===== config.mk =====
export PLATFORM = ihp-sg13g2
export DESIGN_NAME = alu_stage
export DESIGN_NICKNAME = d
export VERILOG_FILES = /design/src/rtl/alu_stage.sv
export SDC_FILE = /design/constraint.sdc
export NUM_CORES = 1
export LEC_CHECK = 0
export ABC_AREA = 1
export BUFFER_PORTS_ARGS = -buffer_cell sg13g2_buf_1
export CAP_MARGIN = 20
export CORE_ASPECT_RATIO = 0.6
export CORE_MARGIN = 22
export CORE_UTILIZATION = 45
export DETAILED_ROUTE_END_ITERATION = 12
export PLACE_DENSITY = 0.66
export RECOVER_POWER = 100
export SLEW_MARGIN = 20
export SYNTH_ARGS = -nofsm -noshare
export SYNTH_HDL_FRONTEND = slang
export SYNTH_SLANG_ARGS = --single-unit

===== constraint.sdc =====
create_clock -name clk -period 3.2 [get_ports clk]
set_input_delay 0.64 -clock clk [delete_from_list [all_inputs] [get_ports clk]]
set_output_delay 0.64 -clock clk [all_outputs]
set_load 0.03 [all_outputs]

===== src/rtl/alu_stage.sv =====
// rtl/alu_stage.sv - registered ALU execute stage with valid/ready handshakes and sideband
// Optional iterative shift-add multiplier for opcode 10 enabled by defining ALU_MUL_EN.
module alu_stage #(
  parameter int OPERAND_SIZE     = 32,
  parameter int REG_ADDRESS_SIZE = 5,
  parameter int OP_SIZE          = 4
) (
  input  logic                        clk,
  input  logic                        reset_n,
  input  logic                        ALU_in_valid,
  output logic                        ALU_in_ready,
  input  logic [OP_SIZE-1:0]          ALU_op,
  input  logic [OPERAND_SIZE-1:0]     ALU_operand1,
  input  logic [OPERAND_SIZE-1:0]     ALU_operand2,
  input  logic [REG_ADDRESS_SIZE:0]   ALU_static_in,
  output logic                        ALU_out_valid,
  input  logic                        ALU_out_ready,
  output logic [OPERAND_SIZE-1:0]     ALU_result,
  output logic                        ALU_zero,
  output logic                        ALU_illegal,
  output logic [REG_ADDRESS_SIZE:0]   ALU_static_out
);

  localparam int SH = $clog2(OPERAND_SIZE);

  localparam logic [OP_SIZE-1:0] OP_ADD  = OP_SIZE'(0);
  localparam logic [OP_SIZE-1:0] OP_SUB  = OP_SIZE'(1);
  localparam logic [OP_SIZE-1:0] OP_AND  = OP_SIZE'(2);
  localparam logic [OP_SIZE-1:0] OP_OR   = OP_SIZE'(3);
  localparam logic [OP_SIZE-1:0] OP_XOR  = OP_SIZE'(4);
  localparam logic [OP_SIZE-1:0] OP_SLT  = OP_SIZE'(5);
  localparam logic [OP_SIZE-1:0] OP_SLTU = OP_SIZE'(6);
  localparam logic [OP_SIZE-1:0] OP_SLL  = OP_SIZE'(7);
  localparam logic [OP_SIZE-1:0] OP_SRL  = OP_SIZE'(8);
  localparam logic [OP_SIZE-1:0] OP_SRA  = OP_SIZE'(9);
`ifdef ALU_MUL_EN
  localparam logic [OP_SIZE-1:0] OP_MUL  = OP_SIZE'(10);
`endif

  logic [SH-1:0]                  shamt;
  logic signed [OPERAND_SIZE-1:0] sra_res;
  logic [OPERAND_SIZE-1:0]        comb_result;
  logic                           comb_illegal;
  logic                           accept;

  assign shamt   = ALU_operand2[SH-1:0];
  assign sra_res = $signed(ALU_operand1) >>> shamt;
  assign accept  = ALU_in_valid && ALU_in_ready;

  // MUL decodes as illegal here; when the multiplier is present the accept path diverts it.
  always_comb begin
    comb_result  = '0;
    comb_illegal = 1'b0;
    case (ALU_op)
      OP_ADD:  comb_result = ALU_operand1 + ALU_operand2;
      OP_SUB:  comb_result = ALU_operand1 - ALU_operand2;
      OP_AND:  comb_result = ALU_operand1 & ALU_operand2;
      OP_OR:   comb_result = ALU_operand1 | ALU_operand2;
      OP_XOR:  comb_result = ALU_operand1 ^ ALU_operand2;
      OP_SLT:  comb_result = {{(OPERAND_SIZE-1){1'b0}}, $signed(ALU_operand1) < $signed(ALU_operand2)};
      OP_SLTU: comb_result = {{(OPERAND_SIZE-1){1'b0}}, ALU_operand1 < ALU_operand2};
      OP_SLL:  comb_result = ALU_operand1 << shamt;
      OP_SRL:  comb_result = ALU_operand1 >> shamt;
      OP_SRA:  comb_result = sra_res;
      default: comb_illegal = 1'b1;
    endcase
  end

`ifdef ALU_MUL_EN
  typedef enum logic {IDLE, MUL_BUSY} state_t;

  state_t                  state;
  logic [SH-1:0]           step_cnt;
  logic [OPERAND_SIZE-1:0] mul_a;
  logic [OPERAND_SIZE-1:0] mul_b;
  logic [OPERAND_SIZE-1:0] mul_acc;
  logic [OPERAND_SIZE-1:0] mul_acc_next;
  logic [REG_ADDRESS_SIZE:0] mul_static;

  assign mul_acc_next = mul_acc + (mul_b[0] ? mul_a : '0);
  assign ALU_in_ready = (state == IDLE) && (!ALU_out_valid || ALU_out_ready);
`else
  assign ALU_in_ready = !ALU_out_valid || ALU_out_ready;
`endif

  always_ff @(posedge clk or negedge reset_n) begin
    if (!reset_n) begin
      ALU_out_valid  <= 1'b0;
      ALU_result     <= '0;
      ALU_zero       <= 1'b0;
      ALU_illegal    <= 1'b0;
      ALU_static_out <= '0;
`ifdef ALU_MUL_EN
      state      <= IDLE;
      step_cnt   <= '0;
      mul_a      <= '0;
      mul_b      <= '0;
      mul_acc    <= '0;
      mul_static <= '0;
`endif
    end else begin
      if (ALU_out_valid && ALU_out_ready) begin
        ALU_out_valid <= 1'b0;
      end
`ifdef ALU_MUL_EN
      if (accept && ALU_op == OP_MUL) begin
        state      <= MUL_BUSY;
        step_cnt   <= '0;
        mul_a      <= ALU_operand1;
        mul_b      <= ALU_operand2;
        mul_acc    <= '0;
        mul_static <= ALU_static_in;
      end else
`endif
      if (accept) begin
        ALU_out_valid  <= 1'b1;
        ALU_result     <= comb_result;
        ALU_zero       <= (comb_result == '0);
        ALU_illegal    <= comb_illegal;
        ALU_static_out <= ALU_static_in;
      end
`ifdef ALU_MUL_EN
      // One partial product per cycle; the last step writes straight into the output slot.
      if (state == MUL_BUSY) begin
        mul_acc <= mul_acc_next;
        mul_a   <= mul_a << 1;
        mul_b   <= mul_b >> 1;
        if (step_cnt == SH'(OPERAND_SIZE-1)) begin
          state          <= IDLE;
          ALU_out_valid  <= 1'b1;
          ALU_result     <= mul_acc_next;
          ALU_zero       <= (mul_acc_next == '0);
          ALU_illegal    <= 1'b0;
          ALU_static_out <= mul_static;
        end else begin
          step_cnt <= step_cnt + SH'(1);
        end
      end
`endif
    end
  end

endmodule


===== ihp-sg13g2_excerpts/config.mk =====
# Some lines of ihp-sg13g2/config.mk
# A value set with ?= is a default, which the design's own settings replace.
export DONT_USE_CELLS += \
sg13g2_lgcp_1 \
sg13g2_sighold \
sg13g2_slgcp_1 \
sg13g2_dfrbp_2
export MIN_ROUTING_LAYER    ?= Metal2
export MAX_ROUTING_LAYER    ?= Metal5

===== ihp-sg13g2_excerpts/tech.lef =====
# Some lines of ihp-sg13g2/lef/sg13g2_tech.lef
LAYER Metal2
  TYPE ROUTING ;
  DIRECTION VERTICAL ;
  PITCH 0.48 ;
  WIDTH 0.20 ;
END Metal2
LAYER Metal3
  TYPE ROUTING ;
  DIRECTION HORIZONTAL ;
  PITCH 0.42 ;
  WIDTH 0.20 ;
END Metal3
LAYER Metal4
  TYPE ROUTING ;
  DIRECTION VERTICAL ;
  PITCH 0.48 ;
  WIDTH 0.20 ;
END Metal4
LAYER Metal5
  TYPE ROUTING ;
  DIRECTION HORIZONTAL ;
  PITCH 0.42 ;
  WIDTH 0.20 ;
END Metal5
# Some lines of ihp-sg13g2/lef/sg13g2_stdcell.lef
SITE CoreSite
  CLASS CORE ;
  SIZE 0.48 BY 3.78 ;
END CoreSite

===== ihp-sg13g2_excerpts/setRC.tcl =====
# Some lines of ihp-sg13g2/setRC.tcl
# Resistance in kohm and capacitance in pF, per um of wire. Final timing uses extracted values instead.
set_layer_rc -layer Metal2 -resistance 2.53519E-03 -capacitance 1.69121E-04
set_layer_rc -layer Metal3 -resistance 1.54329E-03 -capacitance 1.82832E-04
set_layer_rc -layer Metal4 -resistance 6.31424E-04 -capacitance 1.66454E-04
set_layer_rc -layer Metal5 -resistance 6.84051E-04 -capacitance 8.57431E-05
set_wire_rc -signal -resistance 2.07259E-03 -capacitance 1.73072E-04
set_wire_rc -clock -resistance 2.48603E-03 -capacitance 1.44812E-04

===== ihp-sg13g2_excerpts/cells.lib =====
/* Parts of the Liberty data used for synthesis and timing (excerpt, values as in the source). It
   holds, for a selection of cell families, the type with the most total area after synthesis. Some
   cells of the worst setup path after synthesis are included. Some of that path's arcs have their
   delay table, in full. Of an arc's conditions, only those that set its delay on the path are kept.
   The other tables are samples, cut to their first index points. Everything else is left out. */
/* ihp-sg13g2/lib/sg13g2_stdcell_typ_1p20V_25C.lib */
library (sg13g2_stdcell_typ_1p20V_25C) {
  delay_model : table_lookup;
  capacitive_load_unit (1,pf);
  leakage_power_unit : "1pW";
  time_unit : "1ns";
  voltage_unit : "1V";
  nom_temperature : 25;
  nom_voltage : 1.2;
  operating_conditions (sg13g2_stdcell_typ_1p20V_25C) {
    process : 1;
    temperature : 25;
    voltage : 1.2;
  }
  lu_table_template (TIMING_DELAY_7x7ds1) {
    variable_1 : input_net_transition;
    variable_2 : total_output_net_capacitance;
  }
  power_lut_template (passive_POWER_7x1ds1) {
    variable_1 : input_transition_time;
  }
  cell (sg13g2_a21oi_1) {
    area : 9.072;
    cell_leakage_power : 114.477;
    pin (Y) {
      direction : "output";
      function : "!((A1*A2)+B1)";
    }
    pin (A1) {
      direction : "input";
      capacitance : 0.00301392;
    }
    pin (A2) {
      direction : "input";
      capacitance : 0.00304949;
    }
    pin (B1) {
      direction : "input";
      capacitance : 0.00287829;
    }
  }
  cell (sg13g2_a221oi_1) {
    area : 14.5152;
    pin (Y) {
      direction : "output";
      function : "!((A1*A2)+(B1*B2)+C1)";
      timing () {
        related_pin : "C1";
        timing_sense : negative_unate;
        timing_type : combinational;
        when : "(!A1 * !A2 * B1 * !B2)";
        cell_rise (TIMING_DELAY_7x7ds1) {
          index_1 ("0.0186, 0.0966, 0.174, 0.3294, 0.6408, 1.263, 2.5074");
          index_2 ("0.001, 0.0234, 0.039, 0.0648, 0.108, 0.18, 0.3");
          values ( \
            "0.0608354, 0.227885, 0.341697, 0.529318, 0.843513, 1.36626, 2.23792", \
            "0.0892334, 0.26018, 0.37449, 0.563122, 0.87719, 1.40026, 2.27207", \
            "0.109292, 0.292247, 0.406441, 0.594483, 0.909389, 1.43285, 2.30499", \
            "0.137198, 0.353747, 0.473468, 0.66322, 0.977477, 1.50082, 2.3732", \
            "0.175883, 0.451569, 0.591102, 0.796462, 1.11776, 1.64131, 2.51338", \
            "0.228116, 0.588272, 0.763505, 1.01112, 1.37087, 1.91693, 2.78838", \
            "0.29925, 0.771963, 1.00366, 1.3207, 1.76815, 2.39893, 3.33436" \
          );
        }
      }
    }
    pin (A1) {
      direction : "input";
      capacitance : 0.00296655;
    }
    pin (A2) {
      direction : "input";
      capacitance : 0.00300247;
    }
    pin (B1) {
      direction : "input";
      capacitance : 0.00292453;
    }
    pin (B2) {
      direction : "input";
      capacitance : 0.00302059;
    }
    pin (C1) {
      direction : "input";
      capacitance : 0.0028559;
    }
  }
  cell (sg13g2_dfrbpq_1) {
    area : 48.9888;
    cell_leakage_power : 510.516;
    pin (Q) {
      direction : "output";
      function : "IQ";
    }
    pin (CLK) {
      direction : "input";
      capacitance : 0.00276968;
      internal_power () {
        rise_power (passive_POWER_7x1ds1) {
          index_1 ("0.0186, 0.0966");
          values ( \
            "0.0110468, 0.0106605" \
          );
        }
      }
    }
    pin (D) {
      direction : "input";
      capacitance : 0.00141962;
    }
    pin (RESET_B) {
      direction : "input";
      capacitance : 0.00508666;
    }
    ff (IQ,IQN) {
      clear : "RESET_B'";
      clocked_on : "CLK";
      next_state : "D";
    }
  }
  cell (sg13g2_nand2_1) {
    area : 7.2576;
    cell_leakage_power : 81.2456;
    pin (Y) {
      direction : "output";
      function : "!(A*B)";
    }
    pin (A) {
      direction : "input";
      capacitance : 0.00288593;
    }
    pin (B) {
      direction : "input";
      capacitance : 0.00297812;
    }
  }
  cell (sg13g2_nor2_1) {
    area : 7.2576;
    cell_leakage_power : 82.9235;
    pin (Y) {
      direction : "output";
      function : "!(A+B)";
      timing () {
        related_pin : "A";
        timing_sense : negative_unate;
        timing_type : combinational;
        cell_rise (TIMING_DELAY_7x7ds1) {
          index_1 ("0.0186, 0.0966, 0.174, 0.3294, 0.6408, 1.263, 2.5074");
          index_2 ("0.001, 0.0234, 0.039, 0.0648, 0.108, 0.18, 0.3");
          values ( \
            "0.0419479, 0.172917, 0.262696, 0.410879, 0.65908, 1.07259, 1.76256", \
            "0.0656106, 0.20404, 0.294121, 0.442904, 0.691418, 1.10509, 1.79543", \
            "0.078468, 0.231196, 0.322426, 0.471306, 0.720053, 1.13415, 1.82326", \
            "0.0942048, 0.278964, 0.376611, 0.528871, 0.778382, 1.19248, 1.88214", \
            "0.113173, 0.354733, 0.468592, 0.635964, 0.89528, 1.31255, 2.0027", \
            "0.138483, 0.462657, 0.607311, 0.806095, 1.09842, 1.54006, 2.23976", \
            "0.171975, 0.607649, 0.801928, 1.06065, 1.41535, 1.92632, 2.68189" \
          );
        }
      }
    }
    pin (A) {
      direction : "input";
      capacitance : 0.00304068;
    }
    pin (B) {
      direction : "input";
      capacitance : 0.00291906;
    }
  }
  cell (sg13g2_o21ai_1) {
    area : 9.072;
    cell_leakage_power : 126.64;
    pin (Y) {
      direction : "output";
      function : "!((A1+A2)*B1)";
      timing () {
        related_pin : "A1";
        timing_sense : negative_unate;
        timing_type : combinational;
        cell_fall (TIMING_DELAY_7x7ds1) {
          index_1 ("0.0186, 0.0966, 0.174, 0.3294, 0.6408, 1.263, 2.5074");
          index_2 ("0.001, 0.0234, 0.039, 0.0648, 0.108, 0.18, 0.3");
          values ( \
            "0.0463427, 0.141384, 0.206096, 0.312835, 0.491527, 0.788969, 1.28459", \
            "0.0732122, 0.176555, 0.241735, 0.348663, 0.527427, 0.824863, 1.32033", \
            "0.089886, 0.206298, 0.274053, 0.382101, 0.560917, 0.858647, 1.35448", \
            "0.11147, 0.254549, 0.329951, 0.444608, 0.626838, 0.925009, 1.42063", \
            "0.137592, 0.328458, 0.419869, 0.550991, 0.749079, 1.05726, 1.55546", \
            "0.166737, 0.433131, 0.552685, 0.716619, 0.949946, 1.29328, 1.81636", \
            "0.199399, 0.565233, 0.732938, 0.954609, 1.25187, 1.66783, 2.264" \
          );
        }
      }
    }
    pin (A1) {
      direction : "input";
      capacitance : 0.00337155;
    }
    pin (A2) {
      direction : "input";
      capacitance : 0.0033406;
    }
    pin (B1) {
      direction : "input";
      capacitance : 0.00320963;
    }
  }
}

; ---- Yosys cells after proc, flatten, opt, wreduce, memory -nomap -nowiden
; Index checks and enable logic that the tools add are counted.
[word_totals]
regBits = 41
inputBits = 78
output_inout_bits = 42
[classes]
add_sub_neg = 2
magnitude_cmp = 2
eq_ne = 9
shift = 3
n_mux = 4
bitwise = 3
reduce_logical = 8
[op_table]
columns = op, count
row1 = one-hot mux 32 bit (10 select lines), 1
row2 = less-than comparator 32 bit, 2
row3 = adder 32 bit, 1
row4 = bitwise AND 32 bit, 1
row5 = logical NOT 32 bit, 1
row6 = OR 32 bit, 1
row7 = left shift 32 x 5 -> 32 bit, 1
row8 = >> shifter 32 x 5 -> 32 bit, 1
row9 = >>> shifter 32 x 5 -> 32 bit, 1
row10 = subtractor 32 bit, 1
row11 = bitwise XOR 32 bit, 1
row12 = equality test 4 x 3 -> 1 bit (second input constant), 4
row13 = OR reduction 10 bit, 1
row14 = equality test 4 x 2 -> 1 bit (second input constant), 2
row15 = equality test 4 bit (second input constant), 2
row16 = equality test 4 x 1 -> 1 bit (second input constant), 1
row17 = logical NOT 4 bit, 1
row18 = two-way mux 1 bit, 3
row19 = logical AND 1 bit, 2
row20 = nonzero test 2 bit, 1
row21 = logical NOT 1 bit, 1
row22 = logical OR 1 bit, 1

; ---- Longest topological paths before layout
[depth]
word_depth = 4
ltp_mapped = 51
depth_no_buf = 50

; ---- Least setup slack after synthesis
; No wires, ideal clock.
[synth_path]
path_kind = input port to flip-flop
from = input port ALU_operand2[0]
to = register ALU_zero
arrival_time_ns = 3.226
required_ns = 3.082
path_slack_ns = -0.144
stages = 35
path_cell_list = buf_8 > buf_2 > buf_4 > buf_4 > o21ai_1 > o21ai_1 > o21ai_1 > a21o_1 > a221oi_1 > a21oi_1 > nor3_1 > nand2b_1 > nor4_1 > nand2_1 > nor2_1 > nand2_1 > nor2_1 > nand2_1 > nor2_1 > nand3_1 > nor2_1 > nand3_1 > nor2b_1 > nand2_1 > nor2_1 > nand2b_1 > nor2b_1 > nand2_1 > nor2_1 > nand3_1 > nor2_1 > nand3_1 > nor2_1 > nand3_1 > nand2_1
[synth_between]
elab_chain_len = 3
elab_cells_between_ends = 12
cone_classes = add/sub: 2 / order compare: 2 / shift: 3 / mux: 1 / bitwise: 3 / reduce/logical: 1
[synth_lines]
columns = item, line_no
row1 = start: declaration, 14  ; input logic [OPERAND_SIZE-1:0] ALU_operand2,
row2 = subtractor 32 bit (tied with other cells), 56  ; OP_SUB: comb_result = ALU_operand1 - ALU_operand2;
row3 = one-hot mux 32 bit (10 select lines) *, 54  ; case (ALU_op)
row4 = logical NOT 32 bit *, 118  ; ALU_zero <= (comb_result == '0);
row5 = end signal: assignment, 118
row6 = end: declaration, 19  ; output logic ALU_zero,
; Every way passes the cells marked *; elsewhere a longest branch is shown, timed or not.
; A chain may end at the register's enable or synchronous reset.

; ---- Worst setup path in the final report
; Ends and elaborated chain as after synthesis.

; ---- Use of the excerpt's cells after synthesis
[synth_cell_usage]
columns = lib_cell, count, total_area_um2
row1 = dfrbpq_1, 41, 2008.5
row2 = nand2_1, 276, 2003.1
row3 = a21oi_1, 182, 1651.1
row4 = nor2_1, 175, 1270.1
row5 = o21ai_1, 123, 1115.9
row6 = a221oi_1, 22, 319.3
row7 = types not in the excerpt (27), 686, 6324.8
row8 = all cells, 1505, 14692.9

; ---- Cell delays on the worst setup path before layout
; No wires, ideal clock.
[synth_launch]
path_kind = input port to flip-flop
port_arrival_ns = 0.6400
[synth_arcs]
columns = lib_cell, pins, edges, input_transition_ns, output_load_pF, cell_delay_ns
row1 = buf_8, A -> X, rise -> rise, 0.0000, 0.0149, 0.0523
row2 = buf_2, A -> X, rise -> rise, 0.0202, 0.0310, 0.1027
row3 = buf_4, A -> X, rise -> rise, 0.0733, 0.0320, 0.1256
row4 = buf_4, A -> X, rise -> rise, 0.0503, 0.0320, 0.1133
row5 = o21ai_1, A1 -> Y, rise -> fall, 0.0496, 0.0063, 0.0803
row6 = o21ai_1, A2 -> Y, fall -> rise, 0.0593, 0.0071, 0.1174
row7 = o21ai_1, A2 -> Y, rise -> fall, 0.1099, 0.0087, 0.1023
row8 = a21o_1, A1 -> X, fall -> fall, 0.0810, 0.0028, 0.1210
row9 = a221oi_1, C1 -> Y, fall -> rise, 0.0275, 0.0030, 0.0787
row10 = a21oi_1, B1 -> Y, rise -> fall, 0.1100, 0.0028, 0.0526
row11 = nor3_1, C -> Y, fall -> rise, 0.0499, 0.0061, 0.1114
row12 = nand2b_1, B -> Y, rise -> fall, 0.1190, 0.0030, 0.0751
row13 = (+11 left out), --, --, --, --, --
row14 = nand2_1, A -> Y, rise -> fall, 0.0499, 0.0031, 0.0486
row15 = nor2_1, A -> Y, fall -> rise, 0.0371, 0.0031, 0.0602
row16 = nand2b_1, B -> Y, rise -> fall, 0.0510, 0.0028, 0.0558
row17 = nor2b_1, A -> Y, fall -> rise, 0.0350, 0.0029, 0.0518
row18 = nand2_1, A -> Y, rise -> fall, 0.0464, 0.0028, 0.0466
row19 = nor2_1, B -> Y, fall -> rise, 0.0356, 0.0031, 0.0531
row20 = nand3_1, C -> Y, rise -> fall, 0.0476, 0.0028, 0.0781
row21 = nor2_1, B -> Y, fall -> rise, 0.0555, 0.0031, 0.0593
row22 = nand3_1, B -> Y, rise -> fall, 0.0516, 0.0031, 0.0771
row23 = nor2_1, A -> Y, fall -> rise, 0.0587, 0.0031, 0.0668
row24 = nand3_1, C -> Y, rise -> fall, 0.0484, 0.0028, 0.0783
row25 = nand2_1, A -> Y, fall -> rise, 0.0589, 0.0014, 0.0349
[synth_path_end]
arrival_time_ns = 3.2258
required_ns = 3.0821
path_slack_ns = -0.1436

==> qor.yml <==
place:
  io_buffers: 119
  hpwl_um: 47800
  pre_cts_ws_ns: -0.905
  dp_cells: 2104
  gp_congestion: 0.690
global_route:
  grt_pass1_wl_um: 85200
  antenna_found_initial: 0
  first_global_vias: 13000
  grt_max_degree: 9
  grt_overflow: 0
  track_usage_pct: 14.3
synth:
  synth_compound_area_share_pct: 26.4
  ys_warn_count: 1
  muxShareOfSynthArea_pct: 4.94
  synthXorXnorAreaFrac_pct: 1.68
  postSynthAreaPerCell_um2: 9.76
  ys_ff_latch: 41
  postSynthNetCount: 1583
  synth-simple-area-share_pct: 40.9
  netlist_area_mm2: 0.0147
  ys_types: 33
  synth_comb_area_leader: "simple AND/OR/NAND/NOR gates"
  synth_seq_area_share_pct: 13.7
  syn_inst: 1505
timing:
  drv_fanout: 0
  worstMarginPinSlew_ns: 0.319
  hold_slack_ns: 0.300
  setup_viol: 11
  layout_setup_ws_ns: -0.616
  fmaxAchievable_ghz: 0.262
  relSlewSlack_pct: 87.3
  slew_violations: 0
  min_period_over_period_pct: 119
  hold_viol_final: 0
  finalClockSkew_ns: 0.00245
  rsz0062_at_grt: "true"
  min_period_ns: 3.82
  final.setup.tns_ns: -3.73
critical_path:
  cp_max_fo: 8
  startpoint_type: "primary input"
  cp-end-kind: "register"
  cp_common_cell: "nand3_1"
  cpPeakStageDelay_ns: 0.20
  crit_arrival_ns: 3.87
  slowest_stage: "nor4_2"
  cp.required_ns: 3.26
  path_class: "primary input to register"
detailed_routing:
  drt-metal2-wl_um: 22900
  totalWireLength_um: 56800
  wl_metal3_um: 27800
  drc: 0
  wl_metal4_um: 5060
  vias_per_cell: 6.06
  firstDrtPassIters: 5
  vias: 13500
  antenna_left: 0
  drt_first_iter_violations: 1056
  post_drt_wl_per_cell_um: 25.5
cts:
  clock_latency_ns: 0.18
  clkTransAtPathRegs_ns: 0.03
  clockBufferDepth: 2
  cts-hold-fix-buffers: 0
  htreeDepth: 3
  cts-buffers-inserted: 9
  cts-root-buf: "buf_8"
  cts_tree: "done"
  clock_sinks: 41
finish:
  antenna_cells: 0
  n_fill_cell: 1825
  final_nets: 2300
  stdcell_count: 2227
  syn2layout_area_growth_pct: 41.2
  drive_gt1_share_pct: 8.89
floorplanning:
  n_tap_cell: 0
  rows: 36
  dieArea_mm2: 0.0510
  die_w_um: 277
  start_util_pct: 46.4
  ios: 120
  die_height_um: 184
  core_area_mm2: 0.0317
status:
  status: "complete, but fails checks"
  violations: "negative setup slack"
pwr:
  power_density_mw_per_mm2: 113
  ir_worst_vdd_uv: 2490
  leakage_nw: 781
min_path:
  hold_class: "register to register"
flow_run:
  maxCapViolCount: 0
-- placed cells by master, fill, tap and decap left out, drive strengths merged --
cell    count
a21o       16
a21oi     184
a221oi     22
a22oi      52
and2       10
and3        8
and4        1
buf       809
dfrbpq     41
inv       194
mux2       40
nand2     334
nand2b     42
nand3      98
nand3b      3
nand4      14
nor2      182
nor2b      14
nor3       17
nor4        5
o21ai     123
or3         1
xnor2      16
xor2        1
-- synthesized netlist by cell type --
| library cell | number | share of area, % |
|---|---|---|
| nand2_1 | 276 | 14 |
| inv_1 | 185 | 6.9 |
| a21oi_1 | 182 | 11 |
| nor2_1 | 175 | 8.6 |
| o21ai_1 | 123 | 7.6 |
| nand3_1 | 98 | 6.1 |
| buf_1 | 71 | 3.5 |
| nand2_2 | 58 | 4.3 |
| a22oi_1 | 52 | 3.8 |
| dfrbpq_1 | 41 | 14 |
| mux2_1 | 40 | 4.9 |
| nand2b_1 | 40 | 2.5 |
| a221oi_1 | 22 | 2.2 |
| buf_2 | 18 | 1.1 |
| nor3_1 | 17 | 1.0 |
| a21o_1 | 16 | 1.4 |
| xnor2_1 | 16 | 1.6 |
| nand4_1 | 14 | 1.0 |
| nor2b_1 | 14 | 0.86 |
| and2_1 | 10 | 0.62 |
| and3_1 | 8 | 0.69 |
| nor2_2 | 7 | 0.52 |
| nor4_1 | 5 | 0.37 |
| nand3b_1 | 3 | 0.26 |
| a21oi_2 | 2 | 0.20 |
| buf_4 | 2 | 0.20 |
| buf_8 | 2 | 0.32 |
| inv_2 | 2 | 0.099 |
| nand2b_2 | 2 | 0.20 |
| and4_1 | 1 | 0.099 |
| buf_16 | 1 | 0.31 |
| or3_1 | 1 | 0.086 |
| xor2_1 | 1 | 0.099 |
-- sequential cells by signal, indices dropped and copies added (netlist names) --
| signal | flops |
|---|---|
| ALU_static_out | 6 |
| ALU_out_valid | 1 |
| ALU_illegal | 1 |
| ALU_zero | 1 |
| ALU_result | 32 |
-- metrics by stage --
stage                     util [%]  cell area [um2]  power, mW
after global placement        61.0            19300       1.85
after global routing          65.5            20700       2.47
final                         65.5            20700       2.35
after floorplan                  -            14800       1.42
after detailed placement      61.1            19400       1.87
after CTS                     65.4            20700       2.30
-- timing repair --
action / 4_1_cts / 5_1_grt
gates cloned: 0 / 0
setup buffers: 115 / 17
gates resized for setup: 50 / 23
pin swaps: 22 / 30
setup endpoints to repair: 10 / 15
-- routing by layer --
layer	GRT usage [%]	vias up	part of all wire, %
Metal1	-	6466	-
Metal2	30.2	6028	40
Metal3	25.8	916	49
Metal4	1.04	75	8.9
Metal5	0.632	-	1.9
-- cells by family (layout without fill, tap and decap cells) --
group,Yosys count,count (layout)
AO/OA/AOI/OAI,397,397
XOR/XNOR,17,17
buffers and inverters,281,1003
flip-flops,41,41
multiplexers,40,40
AND/OR/NAND/NOR,729,729
-- worst paths after layout --
kind | start | endpoint | slack, ns | cells after the start
max | ALU_operand2[0] | ALU_zero$_DFFE_PN0P_ | -0.62 | 39
min | ALU_zero$_DFFE_PN0P_ | ALU_zero$_DFFE_PN0P_ | 0.30 | 2
max reg2reg | ALU_out_valid$_DFFE_PN0P_ | ALU_zero$_DFFE_PN0P_ | 0.22 | 31
min reg2reg | ALU_zero$_DFFE_PN0P_ | ALU_zero$_DFFE_PN0P_ | 0.30 | 2
max in group asynchronous | reset_n | ALU_result[21]$_DFFE_PN0P_ | 2.02 | 3
min in group asynchronous | reset_n | ALU_result[15]$_DFFE_PN0P_ | 0.88 | 2
-- cell type report --
cell class / count / area, um2 / share of cell area (%)
clock buffers: 9 / 212 / 1.02
clock inverters: 7 / 38.1 / 0.184
inverters: 187 / 1030 / 4.94
multi-input cells: 1183 / 11100 / 53.5
flip-flops and latches: 41 / 2010 / 9.68
repair buffers: 800 / 6360 / 30.6
-- power breakdown --
part	internal (mW)	switching, mW
combinational	0.453	0.714
sequential	0.794	0.0258
clock	0.213	0.145
-- critical path, delay by kind of cell --
family	cells	cell delay [ns]
mux	1	0.15
compound gates	3	0.30
buf+inv	7	0.50
simple gates	28	2.26
(Power assumes the default switching activity.)
